[config.mk]
export PLATFORM = asap7
export DESIGN_NAME = debug_serial_tx
export DESIGN_NICKNAME = d
export VERILOG_FILES = /design/src/rtl/debug_serial_tx.sv
export SDC_FILE = /design/constraint.sdc
export NUM_CORES = 1
export LEC_CHECK = 0
export ABC_AREA = 1
export BUFFER_PORTS_ARGS = -buffer_cell BUFx2_ASAP7_75t_R
export CAP_MARGIN = 20
export CORE_MARGIN = 1
export CORE_UTILIZATION = 29
export CORNER = BC
export DETAILED_ROUTE_END_ITERATION = 12
export HOLD_SLACK_MARGIN = 5.0
export PLACE_DENSITY_LB_ADDON = 0.12
export RECOVER_POWER = 25
export SETUP_SLACK_MARGIN = 40.0
export SKIP_CTS_REPAIR_TIMING = 1
export SYNTH_ARGS = -nofsm -noshare
export SYNTH_HDL_FRONTEND = slang
export SYNTH_SLANG_ARGS = --single-unit
[constraint.sdc]
# times in ps, capacitances in fF
create_clock -name clk -period 500 [get_ports clk]
set_input_delay 50 -clock clk [delete_from_list [all_inputs] [get_ports clk]]
set_output_delay 50 -clock clk [all_outputs]
set_load 3 [all_outputs]
[src/rtl/debug_serial_tx.sv]
// debug_serial_tx: sends a 9-byte UART frame (sync, seven debug bytes,
// checksum) holding a snapshot of the CPU debug ports.
module debug_serial_tx #(
  parameter int          CLKS_PER_BIT = 434,
  parameter logic [7:0]  SYNC_BYTE    = 8'hA5
) (
  input  logic       clk,
  input  logic       reset,
  input  logic       trigger,
  input  logic [7:0] debug_port1,
  input  logic [7:0] debug_port2,
  input  logic [7:0] debug_port3,
  input  logic [7:0] debug_port4,
  input  logic [7:0] debug_port5,
  input  logic [7:0] debug_port6,
  input  logic [7:0] debug_port7,
  output logic       tx,
  output logic       busy,
  output logic       frame_done
);

  localparam int CW = (CLKS_PER_BIT > 2) ? $clog2(CLKS_PER_BIT) : 1;
  localparam logic [CW-1:0] BAUD_MAX = CW'(CLKS_PER_BIT - 1);

  typedef enum logic [1:0] {IDLE, START, DATA, STOP} state_t;

  state_t          state, state_d;
  logic [CW-1:0]   baud, baud_d;
  logic [2:0]      bit_idx, bit_d;
  logic [3:0]      byte_idx, byte_d;
  logic [6:0][7:0] snap;
  logic [7:0]      csum, port_sum, cur_byte;
  logic            pending, launch, baud_last;
  logic            tx_d, busy_d, done_d;

  assign baud_last = (baud == BAUD_MAX);
  assign launch    = (state == IDLE) && (trigger || pending);
  assign port_sum  = debug_port1 + debug_port2 + debug_port3
                   + debug_port4 + debug_port5 + debug_port6
                   + debug_port7;

  always_ff @(posedge clk or posedge reset) begin
    if (reset) begin
      state      <= IDLE;
      baud       <= '0;
      bit_idx    <= '0;
      byte_idx   <= '0;
      tx         <= 1'b1;
      busy       <= 1'b0;
      frame_done <= 1'b0;
    end else begin
      state      <= state_d;
      baud       <= baud_d;
      bit_idx    <= bit_d;
      byte_idx   <= byte_d;
      tx         <= tx_d;
      busy       <= busy_d;
      frame_done <= done_d;
    end
  end

  // Snapshot and checksum are frozen for the whole frame
  always_ff @(posedge clk or posedge reset) begin
    if (reset) begin
      snap    <= '0;
      csum    <= '0;
      pending <= 1'b0;
    end else if (launch) begin
      snap    <= {debug_port7, debug_port6, debug_port5,
                  debug_port4, debug_port3, debug_port2,
                  debug_port1};
      csum    <= port_sum;
      pending <= 1'b0;
    end else if (trigger) begin
      pending <= 1'b1;
    end
  end

  always_comb begin
    state_d = state;
    bit_d   = bit_idx;
    byte_d  = byte_idx;
    baud_d  = baud_last ? '0 : baud + 1'b1;
    unique case (state)
      IDLE: begin
        baud_d = '0;
        if (launch) begin
          state_d = START;
          bit_d   = '0;
          byte_d  = '0;
        end
      end
      START: begin
        if (baud_last) begin
          state_d = DATA;
          bit_d   = '0;
        end
      end
      DATA: begin
        if (baud_last) begin
          bit_d = bit_idx + 1'b1;
          if (bit_idx == 3'd7) state_d = STOP;
        end
      end
      STOP: begin
        if (baud_last) begin
          if (byte_idx == 4'd8) begin
            state_d = IDLE;
          end else begin
            state_d = START;
            byte_d  = byte_idx + 1'b1;
          end
        end
      end
      default: state_d = IDLE;
    endcase
  end

  // Outputs are computed from the next state and registered
  always_comb begin
    cur_byte = SYNC_BYTE;
    unique case (byte_d)
      4'd1:    cur_byte = snap[0];
      4'd2:    cur_byte = snap[1];
      4'd3:    cur_byte = snap[2];
      4'd4:    cur_byte = snap[3];
      4'd5:    cur_byte = snap[4];
      4'd6:    cur_byte = snap[5];
      4'd7:    cur_byte = snap[6];
      4'd8:    cur_byte = csum;
      default: cur_byte = SYNC_BYTE;
    endcase
    tx_d = 1'b1;
    unique case (state_d)
      START:   tx_d = 1'b0;
      DATA:    tx_d = cur_byte[bit_d];
      default: tx_d = 1'b1;
    endcase
    busy_d = (state_d != IDLE);
    done_d = (state == STOP) && baud_last && (byte_idx == 4'd8);
  end

endmodule

==> summary.txt, run 1 <==
Route
  – Total Routed Length: 2100 um
  – DRC Markers: 0
  – Via count: 5991
  – Per-cell routed wire length: 2.19 um
  – Initial DRT Pass Iterations: 3
  – DR iter-0 viols: 136
  – Vias/cell: 6.27
  – Antenna viol nets, final: 0

Worst setup path
  – CP startpoint: state[1]$_DFF_PP0_
  – FF-to-FF Start: state[1]$_DFF_PP0_
  – CP Launch Type: flip-flop
  – Reg2reg end: tx$_DFF_PP1_
  – Worst path required time: 539 ps
  – R2r setup slk: 91 ps
  – CP Capture Type: flip-flop
  – Reg2Reg Depth: 16
  – Crit path kind: reg2reg
  – Critical path fanouts, max: 37
  – Critical Path AT: 447 ps

Global route
  – Total GRT Usage: 6.89%
  – Vias in the first global route: 5506
  – First-pass GRT wire length: 3190 um
  – Remaining Overflow, GRT: 0
  – Largest net degree at the start of global routing: 87

Timing
  – RSZ-0062 raised after global routing: no
  – Clock skew: 4.24 ps
  – FMAX: 2450 MHz
  – Final setup viols: 0
  – Tmin final: 409 ps
  – Endpoints failing hold: 0
  – Crit share post-route: 81.8%
  – Slew headroom: -0.177%
  – Slew @ Worst Pin: 321 ps
  – Setup TNS: 0 ps
  – Count of pins over their slew limit: 9

Pwr
  – Lkg Pwr: 50.2 nW
  – VDD IR-drop max: 2.36 mV
  – Power Dens Cells: 9400 nW/um^2

Final layout
  – Share of cells above drive strength 1: 17.9%
  – Synth-to-Final Area Change: 14.6%
  – Fin util: 33.7%
  – Fillers: 1545
  – Final net count: 915
  – Antenna fix cells: 0
  – Final Cell Area: 101 um^2
  – Multi-input gate area: 47.8 um^2
  – Reg area: 32.6 um^2

CTS
  – Max clock buf depth: 2
  – CTS Buf Count: 9
  – H-tree Lvls: 3
  – Root buf cell: BUFx4
  – CTS tree: built
  – Clock sinks: 86
  – Worst-skew pair later-pin latency: 51 ps
  – Clock Pin Slew Worst Setup and Hold Paths: 21 ps

Synthesis
  – Async set-reset flop share out of synthesis: 100%
  – Synth top area share: 36.9%
  – Xor/xnor share of the synthesized area: 3.45%
  – Post-synthesis adder-cell area fraction: 7.62%
  – Dominant cell type by area after synthesis: DFFASRHQNx1
  – Unique cell type count in the Yosys netlist: 36
  – Compound-cell area share of the yosys netlist: 16.6%
  – Yosys reg bits: 86
  – Top cells by area, synth: DFFASRHQNx1 37%, NOR2x1 8.9%, FAx1 7.6%
  – Synth top cells by count: 140 x INVx1, 90 x NOR2x1, 86 x DFFASRHQNx1
  – Simple-Gate Fraction of Synth Area: 26.4%
  – Post-synth design cell area: 88.4 um^2
  – Count leader, synth: INVx1
  – Cells after Synth: 678
  – Mean area per synthesized cell: 0.130 um^2
  – Synth Warn #: 1
  – Main combinational cell family by area after synthesis: simple AND/OR/NAND/NOR gates
  – Ys flop type: DFFASRHQNx1
  – Sequential area share after synthesis: 36.9%

Floorplanning
  – Die height: 19.5 um
  – Initial Utilization: 29.4%
  – Die width: 19.5 um
  – I/O pin count: 62
  – Number of cell rows: 64
  – Total die area: 379 um^2
  – Core box area: 300 um^2

Placed design
  – HPWL Detailed: 1610 um
  – I/O Buffers: 61
  – Placed cell area: 99.6 um^2
  – Final Wtd Congestion: 0.528

Run
  – MaxCap Viol Count: 0

Hold path
  – Worst Hold Launch: debug_port5[3]
  – Hold endpoint: snap[35]$_DFFE_PP0P_
  – Hold Path Stages: 2
  – HP Class: in2reg

Run status
  – Failing checks: slew limit
  – Status: finished, violations left
cell type report:
| cell class | count | area share [%] |
|---|---|---|
| Clock buffer | 11 | 1.37 |
| Clock inverter | 5 | 0.446 |
| Inverter | 142 | 6.17 |
| Multi-Input combinational cell | 427 | 47.2 |
| Sequential cell | 86 | 32.2 |
| Tap cell | 128 | 3.68 |
| Tie cell | 86 | 3.71 |
| Timing Repair Buffer | 71 | 5.24 |
sequential cells by signal (all words and copies together) (netlist names), 2 cells and up:
| name | flops |
|---|---|
| bit_idx | 3 |
| state | 2 |
| snap | 56 |
| byte_idx | 4 |
| baud | 9 |
| csum | 8 |
per-layer routing:
metal	wire [um]	GRT usage (%)	up-vias
M5	41	1.29	0
M3	994	13.4	215
M6	0	0	0
M7	0	0	-
M4	106	1.86	47
M2	952	17.1	3482
M1	-	-	2247
logic make-up (layout without fill, tap and decap cells):
family	Yosys count	after routing
XOR/XNOR	19	19
AO/OA/AOI/OAI	141	141
other	1	86
flip-flops	86	86
adder cells (fa/ha/maj)	33	33
buffers and inverters	164	229
AND/OR/NAND/NOR	234	234
cells in the final DEF (no fill, tap or decap), drive strengths merged, types with 10 or more instances in the layout:
| cell type | count |
|---|---|
| INV | 147 |
| NOR2 | 93 |
| DFFASRHQN | 86 |
| TIEHI | 86 |
| BUF | 82 |
| AO21 | 73 |
| NAND2 | 56 |
| AND3 | 36 |
| FA | 33 |
| NAND3 | 22 |
| OAI21 | 19 |
| AOI21 | 15 |
| OA21 | 14 |
| AND2 | 14 |
| XOR2 | 13 |
| AOI22 | 10 |
worst max path at each step:
stage                                     end  slack [ps]
after floorplan           csum[7]$_DFFE_PP0P_          70
after global placement    csum[7]$_DFFE_PP0P_          38
after detailed placement  csum[7]$_DFFE_PP0P_          37
after CTS                        tx$_DFF_PP1_          74
after global routing             tx$_DFF_PP1_          69
final                            tx$_DFF_PP1_          91
power by group:
group | total [mW] | leakage, nW | switching [mW] | internal, mW
sequential | 0.307 | 9.80 | 0.0397 | 0.267
clock | 0.178 | 1.48 | 0.101 | 0.0769
combinational | 0.468 | 38.9 | 0.247 | 0.221
total | 0.953 | 50.2 | 0.388 | 0.565
critical path: stages (launching register included):
cell,delay (ps)
DFFASRHQNx1,67
NAND2x2,27
INVx2,12
NAND2x2,30
INVx1,18
BUFx3,30
AOI21x1,33
NAND2x1,23
NOR2x2,18
NAND2x1,18
INVx1,27
NAND2x1,13
NAND3x1,15
NOR3x1,15
OAI21x1,13
NAND3x1,10
AOI21x1,9
through the flow:
stage                     hold slack, ps  total power, mW  setup slack, ps  std cells
after floorplan                     37.7            0.718             69.7        763
after global placement              39.8            0.784             37.8        940
after detailed placement            40.2            0.784             37.4        940
after CTS                           9.03            0.961             73.9        956
after global routing                7.48            0.992             69.5        956
final                               11.1            0.953             91.1        956
No activity file was read; power rests on OpenSTA's default activity.
==> run 2: changes to the inputs <==
==> constraint.sdc (replaced) <==
# times in ps, capacitances in fF
create_clock -name clk -period 395 [get_ports clk]
set_input_delay 39.5 -clock clk [delete_from_list [all_inputs] [get_ports clk]]
set_output_delay 39.5 -clock clk [all_outputs]
set_load 3 [all_outputs]
==> run 2 against run 1 <==
  * The run ends with capacitance limit, slew limit unresolved
  * Flip-flop and latch count unchanged
  * Hold slack worse by 0.64 ps
  * Utilization up 2.2 points
  * Total power up 35%
  * Die area unchanged
  * Setup slack worse by 75 ps
  * First-iteration DRC count up 33%
  * Routed wire length down 0.76%
  * Critical path type is now in2reg
  * Largest power group unchanged
==> summary.txt, run 2 (same netlist as run 1, synthesis figures left out) <==
Run status
  – Status: finished, violations left
  – Failing checks: capacitance limit, slew limit

CTS
  – Root buf cell: BUFx4
  – H-tree Lvls: 3
  – Worst-skew pair later-pin latency: 51 ps
  – CTS Buf Count: 9
  – Clock sinks: 86
  – Max clock buf depth: 2
  – CTS tree: built
  – Clock Pin Slew Worst Setup and Hold Paths: 23 ps

Route
  – Antenna viol nets, final: 0
  – Via count: 6131
  – DRC Markers: 0
  – Total Routed Length: 2080 um
  – Per-cell routed wire length: 2.05 um
  – Vias/cell: 6.04
  – DR iter-0 viols: 181
  – Initial DRT Pass Iterations: 5

Final layout
  – Final Cell Area: 108 um^2
  – Max reg flops: 56
  – Fillers: 1570
  – Top flop regs: snap x56, baud x9, csum x8
  – Commonest non-fill, non-tap cell in the layout: INVx1
  – Fin util: 35.9%
  – Share of cells above drive strength 1: 25.1%
  – Most flops, register: snap
  – Final net count: 975
  – Synth-to-Final Area Change: 22.1%
  – Commonest cells after routing, fill and taps aside: 129 x INVx1, 86 x NOR2x1, 86 x DFFASRHQNx1, 86 x TIEHIx1, 73 x AO21x1
  – Antenna fix cells: 0

Hold path
  – HP Class: in2reg
  – Hold Path Stages: 3
  – Worst Hold Launch: debug_port2[1]
  – Hold endpoint: snap[9]$_DFFE_PP0P_

Worst setup path
  – Critical Path AT: 414 ps
  – Most used cell, CP: FAx1
  – Crit path kind: in2reg
  – CP Launch Type: input port
  – WP buf/inv: 4
  – Worst path required time: 431 ps
  – Largest stage delay, worst path: 56 ps
  – Critical path fanouts, max: 3
  – R2r setup slk: 58 ps
  – Reg2Reg Depth: 15
  – Reg2reg end: tx$_DFF_PP1_
  – Worst-path cell chain: BUFx3 -> INVx3 -> FAx1 -> INVx1 -> FAx1 -> FAx1 -> XNOR2x2 -> NAND2x2 -> FAx1 -> AO21x1 -> OAI21x1 -> INVx2 -> NAND2x1 -> AO22x2 -> XOR2x2 -> XNOR2x2 -> AO21x1
  – Kind of cell adding the most delay to the critical path: adder cells
  – Crit-path slowest cell: FAx1
  – FF-to-FF Start: baud[3]$_DFF_PP0_
  – CP Capture Type: flip-flop

Pwr
  – Power Dens Cells: 11900 nW/um^2
  – VDD IR-drop max: 4.03 mV
  – Lkg Pwr: 55.9 nW

Placed design
  – HPWL Detailed: 1620 um
  – Final Wtd Congestion: 0.543
  – Placed cell area: 103 um^2
  – I/O Buffers: 61

Timing
  – Count of pins over their slew limit: 50
  – Slew headroom: -9.75%
  – Clock skew: 4.21 ps
  – FMAX: 2640 MHz
  – Final setup viols: 0
  – Crit share post-route: 95.8%
  – Tmin final: 379 ps
  – Endpoints failing hold: 0
  – RSZ-0062 raised after global routing: yes
  – Slew @ Worst Pin: 351 ps

Floorplanning
  – Die height: 19.5 um
  – Die width: 19.5 um
  – Total die area: 379 um^2
  – Core box area: 300 um^2
  – Initial Utilization: 29.4%
  – I/O pin count: 62
  – Number of cell rows: 64

Global route
  – Vias in the first global route: 5629
  – Total GRT Usage: 6.84%
  – Largest net degree at the start of global routing: 50
  – First-pass GRT wire length: 3200 um
  – Remaining Overflow, GRT: 0

Run
  – MaxCap Viol Count: 1
run 2: changes by cell type in the layout (fill, tap and decap cells not counted), moves of 3 or more:
cell    change
BUFx2       -3
BUFx3      +52
NOR2x1      -4
NOR2x2      +4
BUFx6f      +6
INVx2       +5
INVx1      -10
BUFx4f      +3
INVx3       +3
run 2: through the flow:
stage | worst slack [ps] | std cells | setup TNS [ps] | power (mW) | hold WS (ps)
after floorplan | -17.3 | 763 | -17.3 | 0.908 | 37.7
after global placement | -57.1 | 978 | -122 | 1.06 | 39.9
after detailed placement | -53.2 | 978 | -102 | 1.06 | 40.0
after CTS | -1.35 | 993 | -1.35 | 1.25 | -0.461
after global routing | 6.93 | 1015 | 0 | 1.34 | 6.06
final | 16.5 | 1015 | 0 | 1.29 | 10.4
run 2: final cells by class:
class	count	area [um^2]	share of cell area, %
multi-input cells	427	48.1	44.6
inverters	142	6.58	6.10
clock inverters	6	0.758	0.703
well taps	128	3.73	3.46
flip-flops and latches	86	32.6	30.2
repair buffers	131	11.4	10.6
clock buffers	9	0.919	0.851
tie cells	86	3.76	3.49
run 2: worst register-to-register path, stage delays in order (launching register included):
cell	delay [ps]
DFFASRHQNx1	60
INVx1	21
NOR2x1	11
NAND2x1	21
NOR3x2	24
AOI21x1	21
AOI211x1	21
INVx1	35
NOR2x2	26
NAND2x1	18
OAI21x1	9
AO21x1	18
NOR2x1	11
OAI21x1	10
NAND3x1	13
AOI21x1	11
run 2: worst max-delay path by stage:
stage | start | endpoint | slack [ps] | depth (start not counted)
final | debug_port5[1] | csum[7]$_DFFE_PP0P_ | 16 | 17
after CTS | debug_port5[1] | csum[7]$_DFFE_PP0P_ | -1 | 17
after detailed placement | debug_port5[1] | csum[7]$_DFFE_PP0P_ | -53 | 17
after global placement | debug_port5[2] | csum[7]$_DFFE_PP0P_ | -57 | 18
after floorplan | debug_port5[2] | csum[7]$_DFFE_PP0P_ | -17 | 16
after global routing | debug_port4[2] | csum[7]$_DFFE_PP0P_ | 7 | 18
run 2: where the power goes:
part	internal (mW)	switching, mW
sequential	0.338	0.0512
combinational	0.369	0.334
clock	0.0654	0.129
total	0.773	0.514
run 2: metal layers:
| metal | GRT usage (%) | wire, um | vias up |
|---|---|---|---|
| M7 | 0 | 0 | - |
| M6 | 0 | 0 | 0 |
| M5 | 1.53 | 47 | 0 |
| M4 | 1.56 | 90 | 44 |
| M3 | 13.6 | 1010 | 181 |
| M2 | 16.6 | 934 | 3539 |
| M1 | - | - | 2367 |
==> run 3: changes to the inputs <==
--- a/config.mk
+++ b/config.mk
@@ -12,7 +12,7 @@
 export CORE_UTILIZATION = 29
 export CORNER = BC
 export DETAILED_ROUTE_END_ITERATION = 12
-export HOLD_SLACK_MARGIN = 5.0
+export HOLD_SLACK_MARGIN = 8.0
 export PLACE_DENSITY_LB_ADDON = 0.12
 export RECOVER_POWER = 25
 export SETUP_SLACK_MARGIN = 40.0
==> constraint.sdc (replaced) <==
# times in ps, capacitances in fF
create_clock -name clk -period 350 [get_ports clk]
set_input_delay 35 -clock clk [delete_from_list [all_inputs] [get_ports clk]]
set_output_delay 35 -clock clk [all_outputs]
set_load 3 [all_outputs]
==> run 3 against run 2 <==
  * The run ends with setup timing unresolved
  * Non-clock buffer count increased by 60
  * Utilization increased by 1.8 points
  * Sequential power increased by 9.5%
  * Hold slack improved by 0.66 ps
  * Clock skew decreased by 0.22 ps
  * Total power increased by 17%
  * Via count increased by 5.2%
  * Routed wire length increased by 3.5%
  * Setup slack got worse by 42 ps
  * Clock-buffer cell count increased by 2
  * Critical path type unchanged
  * Largest cell class unchanged
==> summary.txt, run 3 (same netlist as run 1, synthesis figures left out) <==
Run status
  – Status: finished, violations left
  – Failing checks: setup timing

CTS
  – Clock sinks: 86
  – CTS tree: built
  – Root buf cell: BUFx4
  – Clock Pin Slew Worst Setup and Hold Paths: 20 ps
  – Max clock buf depth: 2
  – Worst-skew pair later-pin latency: 51 ps
  – H-tree Lvls: 3
  – CTS Buf Count: 9

Final layout
  – Reg area: 32.6 um^2
  – Fillers: 1621
  – Final net count: 1035
  – Fin util: 37.7%
  – Commonest cells after routing, fill and taps aside: 127 x INVx1, 92 x BUFx2, 91 x BUFx3, 86 x DFFASRHQNx1, 86 x TIEHIx1
  – Multi-input gate area: 48.3 um^2
  – Commonest non-fill, non-tap cell in the layout: INVx1
  – Max reg flops: 56
  – Top flop regs: snap x56, baud x9, csum x8
  – Antenna fix cells: 0
  – Synth-to-Final Area Change: 28.1%
  – Final Cell Area: 113 um^2
  – Share of cells above drive strength 1: 30.5%
  – Most flops, register: snap

Floorplanning
  – Core box area: 300 um^2
  – Total die area: 379 um^2
  – Initial Utilization: 29.4%
  – Die height: 19.5 um
  – Die width: 19.5 um
  – Number of cell rows: 64
  – I/O pin count: 62

Timing
  – Slew @ Worst Pin: 138 ps
  – FMAX: 2660 MHz
  – Tmin final: 376 ps
  – Endpoints failing hold: 0
  – Clock skew: 3.98 ps
  – Crit share post-route: 107%
  – WHS: 11.1 ps
  – Slew headroom: 57.0%
  – Final setup viols: 2
  – Count of pins over their slew limit: 0
  – Post-route setup slack: -25.9 ps
  – RSZ-0062 raised after global routing: yes
  – Setup TNS: -39.0 ps

Worst setup path
  – R2r setup slk: 44 ps
  – Crit-path slowest cell: FAx1
  – Worst-path cell chain: BUFx2 -> FAx1 -> BUFx3 -> FAx1 -> FAx1 -> BUFx3 -> FAx1 -> INVx1 -> FAx1 -> AO21x1 -> OAI21x1 -> INVx1 -> NAND2x1 -> AO22x2 -> XOR2x2 -> XNOR2x2 -> AO21x1
  – CP Launch Type: input port
  – CP Capture Type: flip-flop
  – Critical Path AT: 412 ps
  – Critical path fanouts, max: 3
  – Worst path required time: 386 ps
  – Largest stage delay, worst path: 51 ps
  – Reg2Reg Depth: 18
  – Reg2reg end: tx$_DFF_PP1_
  – FF-to-FF Start: baud[5]$_DFF_PP0_
  – Crit path kind: in2reg
  – Most used cell, CP: FAx1

Placed design
  – I/O Buffers: 61
  – Placed cell area: 105 um^2
  – Setup WS pre-CTS: -96.1 ps
  – HPWL Detailed: 1650 um
  – Final Wtd Congestion: 0.529

Hold path
  – Worst Hold Launch: debug_port7[0]
  – Hold endpoint: snap[48]$_DFFE_PP0P_
  – HP Class: in2reg
  – Hold Path Stages: 3

Pwr
  – Power Dens Cells: 13300 nW/um^2
  – Lkg Pwr: 61.2 nW
  – VDD IR-drop max: 3.69 mV

Route
  – M4 Routed Length: 88 um
  – Per-cell routed wire length: 2.00 um
  – Initial DRT Pass Iterations: 3
  – DR iter-0 viols: 147
  – Vias/cell: 6.00
  – DRC Markers: 0
  – Via count: 6451
  – Antenna viol nets, final: 0
  – Total Routed Length: 2150 um
  – Routed M2 length: 964 um
  – WL M3: 1040 um

Run
  – MaxCap Viol Count: 0

Global route
  – Total GRT Usage: 6.98%
  – Vias in the first global route: 5820
  – Remaining Overflow, GRT: 0
  – Largest net degree at the start of global routing: 43
  – First-pass GRT wire length: 3240 um
-- run 3: where the power goes --
| part | total, mW | switching (mW) | internal [mW] | leakage [nW] |
|---|---|---|---|---|
| combinational | 0.842 | 0.396 | 0.446 | 50.2 |
| sequential | 0.426 | 0.0458 | 0.381 | 9.80 |
| clock | 0.238 | 0.148 | 0.0899 | 1.28 |
-- run 3: how the worst max path moves through the flow --
stage	start	end	slack [ps]	depth (start not counted)
after floorplan	debug_port5[2]	csum[7]$_DFFE_PP0P_	-58	16
after global placement	debug_port5[2]	csum[7]$_DFFE_PP0P_	-97	18
after detailed placement	debug_port5[1]	csum[7]$_DFFE_PP0P_	-96	17
after CTS	debug_port5[1]	csum[7]$_DFFE_PP0P_	-44	17
after global routing	debug_port4[2]	csum[7]$_DFFE_PP0P_	-44	18
final	debug_port2[2]	csum[7]$_DFFE_PP0P_	-26	17
-- run 3: metal layers --
layer  vias to the layer above  global-route usage [%]  part of all wire (%)
M1                        2488                       -                     -
M2                        3700                    17.3                    45
M3                         215                    13.5                    48
M4                          48                    1.36                   4.1
M5                           0                    1.89                   2.6
M6                           0                       0                     0
M7                           -                       0                     0
-- run 3: metrics by stage --
stage / instances / power [mW]
after floorplan: 763 / 1.02
after global placement: 999 / 1.23
after detailed placement: 999 / 1.23
after CTS: 1015 / 1.46
after global routing: 1076 / 1.57
final: 1076 / 1.51
-- run 3: final cells by class --
class,instances,share of cell area [%]
Tie cell,86,3.32
Inverter,142,5.83
Sequential cell,86,28.8
Tap cell,128,3.30
Clock inverter,5,0.631
Clock buffer,11,1.03
Multi-Input combinational cell,427,42.7
Timing Repair Buffer,191,14.4
-- run 3: critical path: cells and delay by family --
family                     cells  cell delay, ps
xor gates and xnor gates       2              44
and+or+nand+nor                1              13
AOI/OAI and AO/OA              4              62
adders and majority gates      5             182
buffers and inverters          5              74
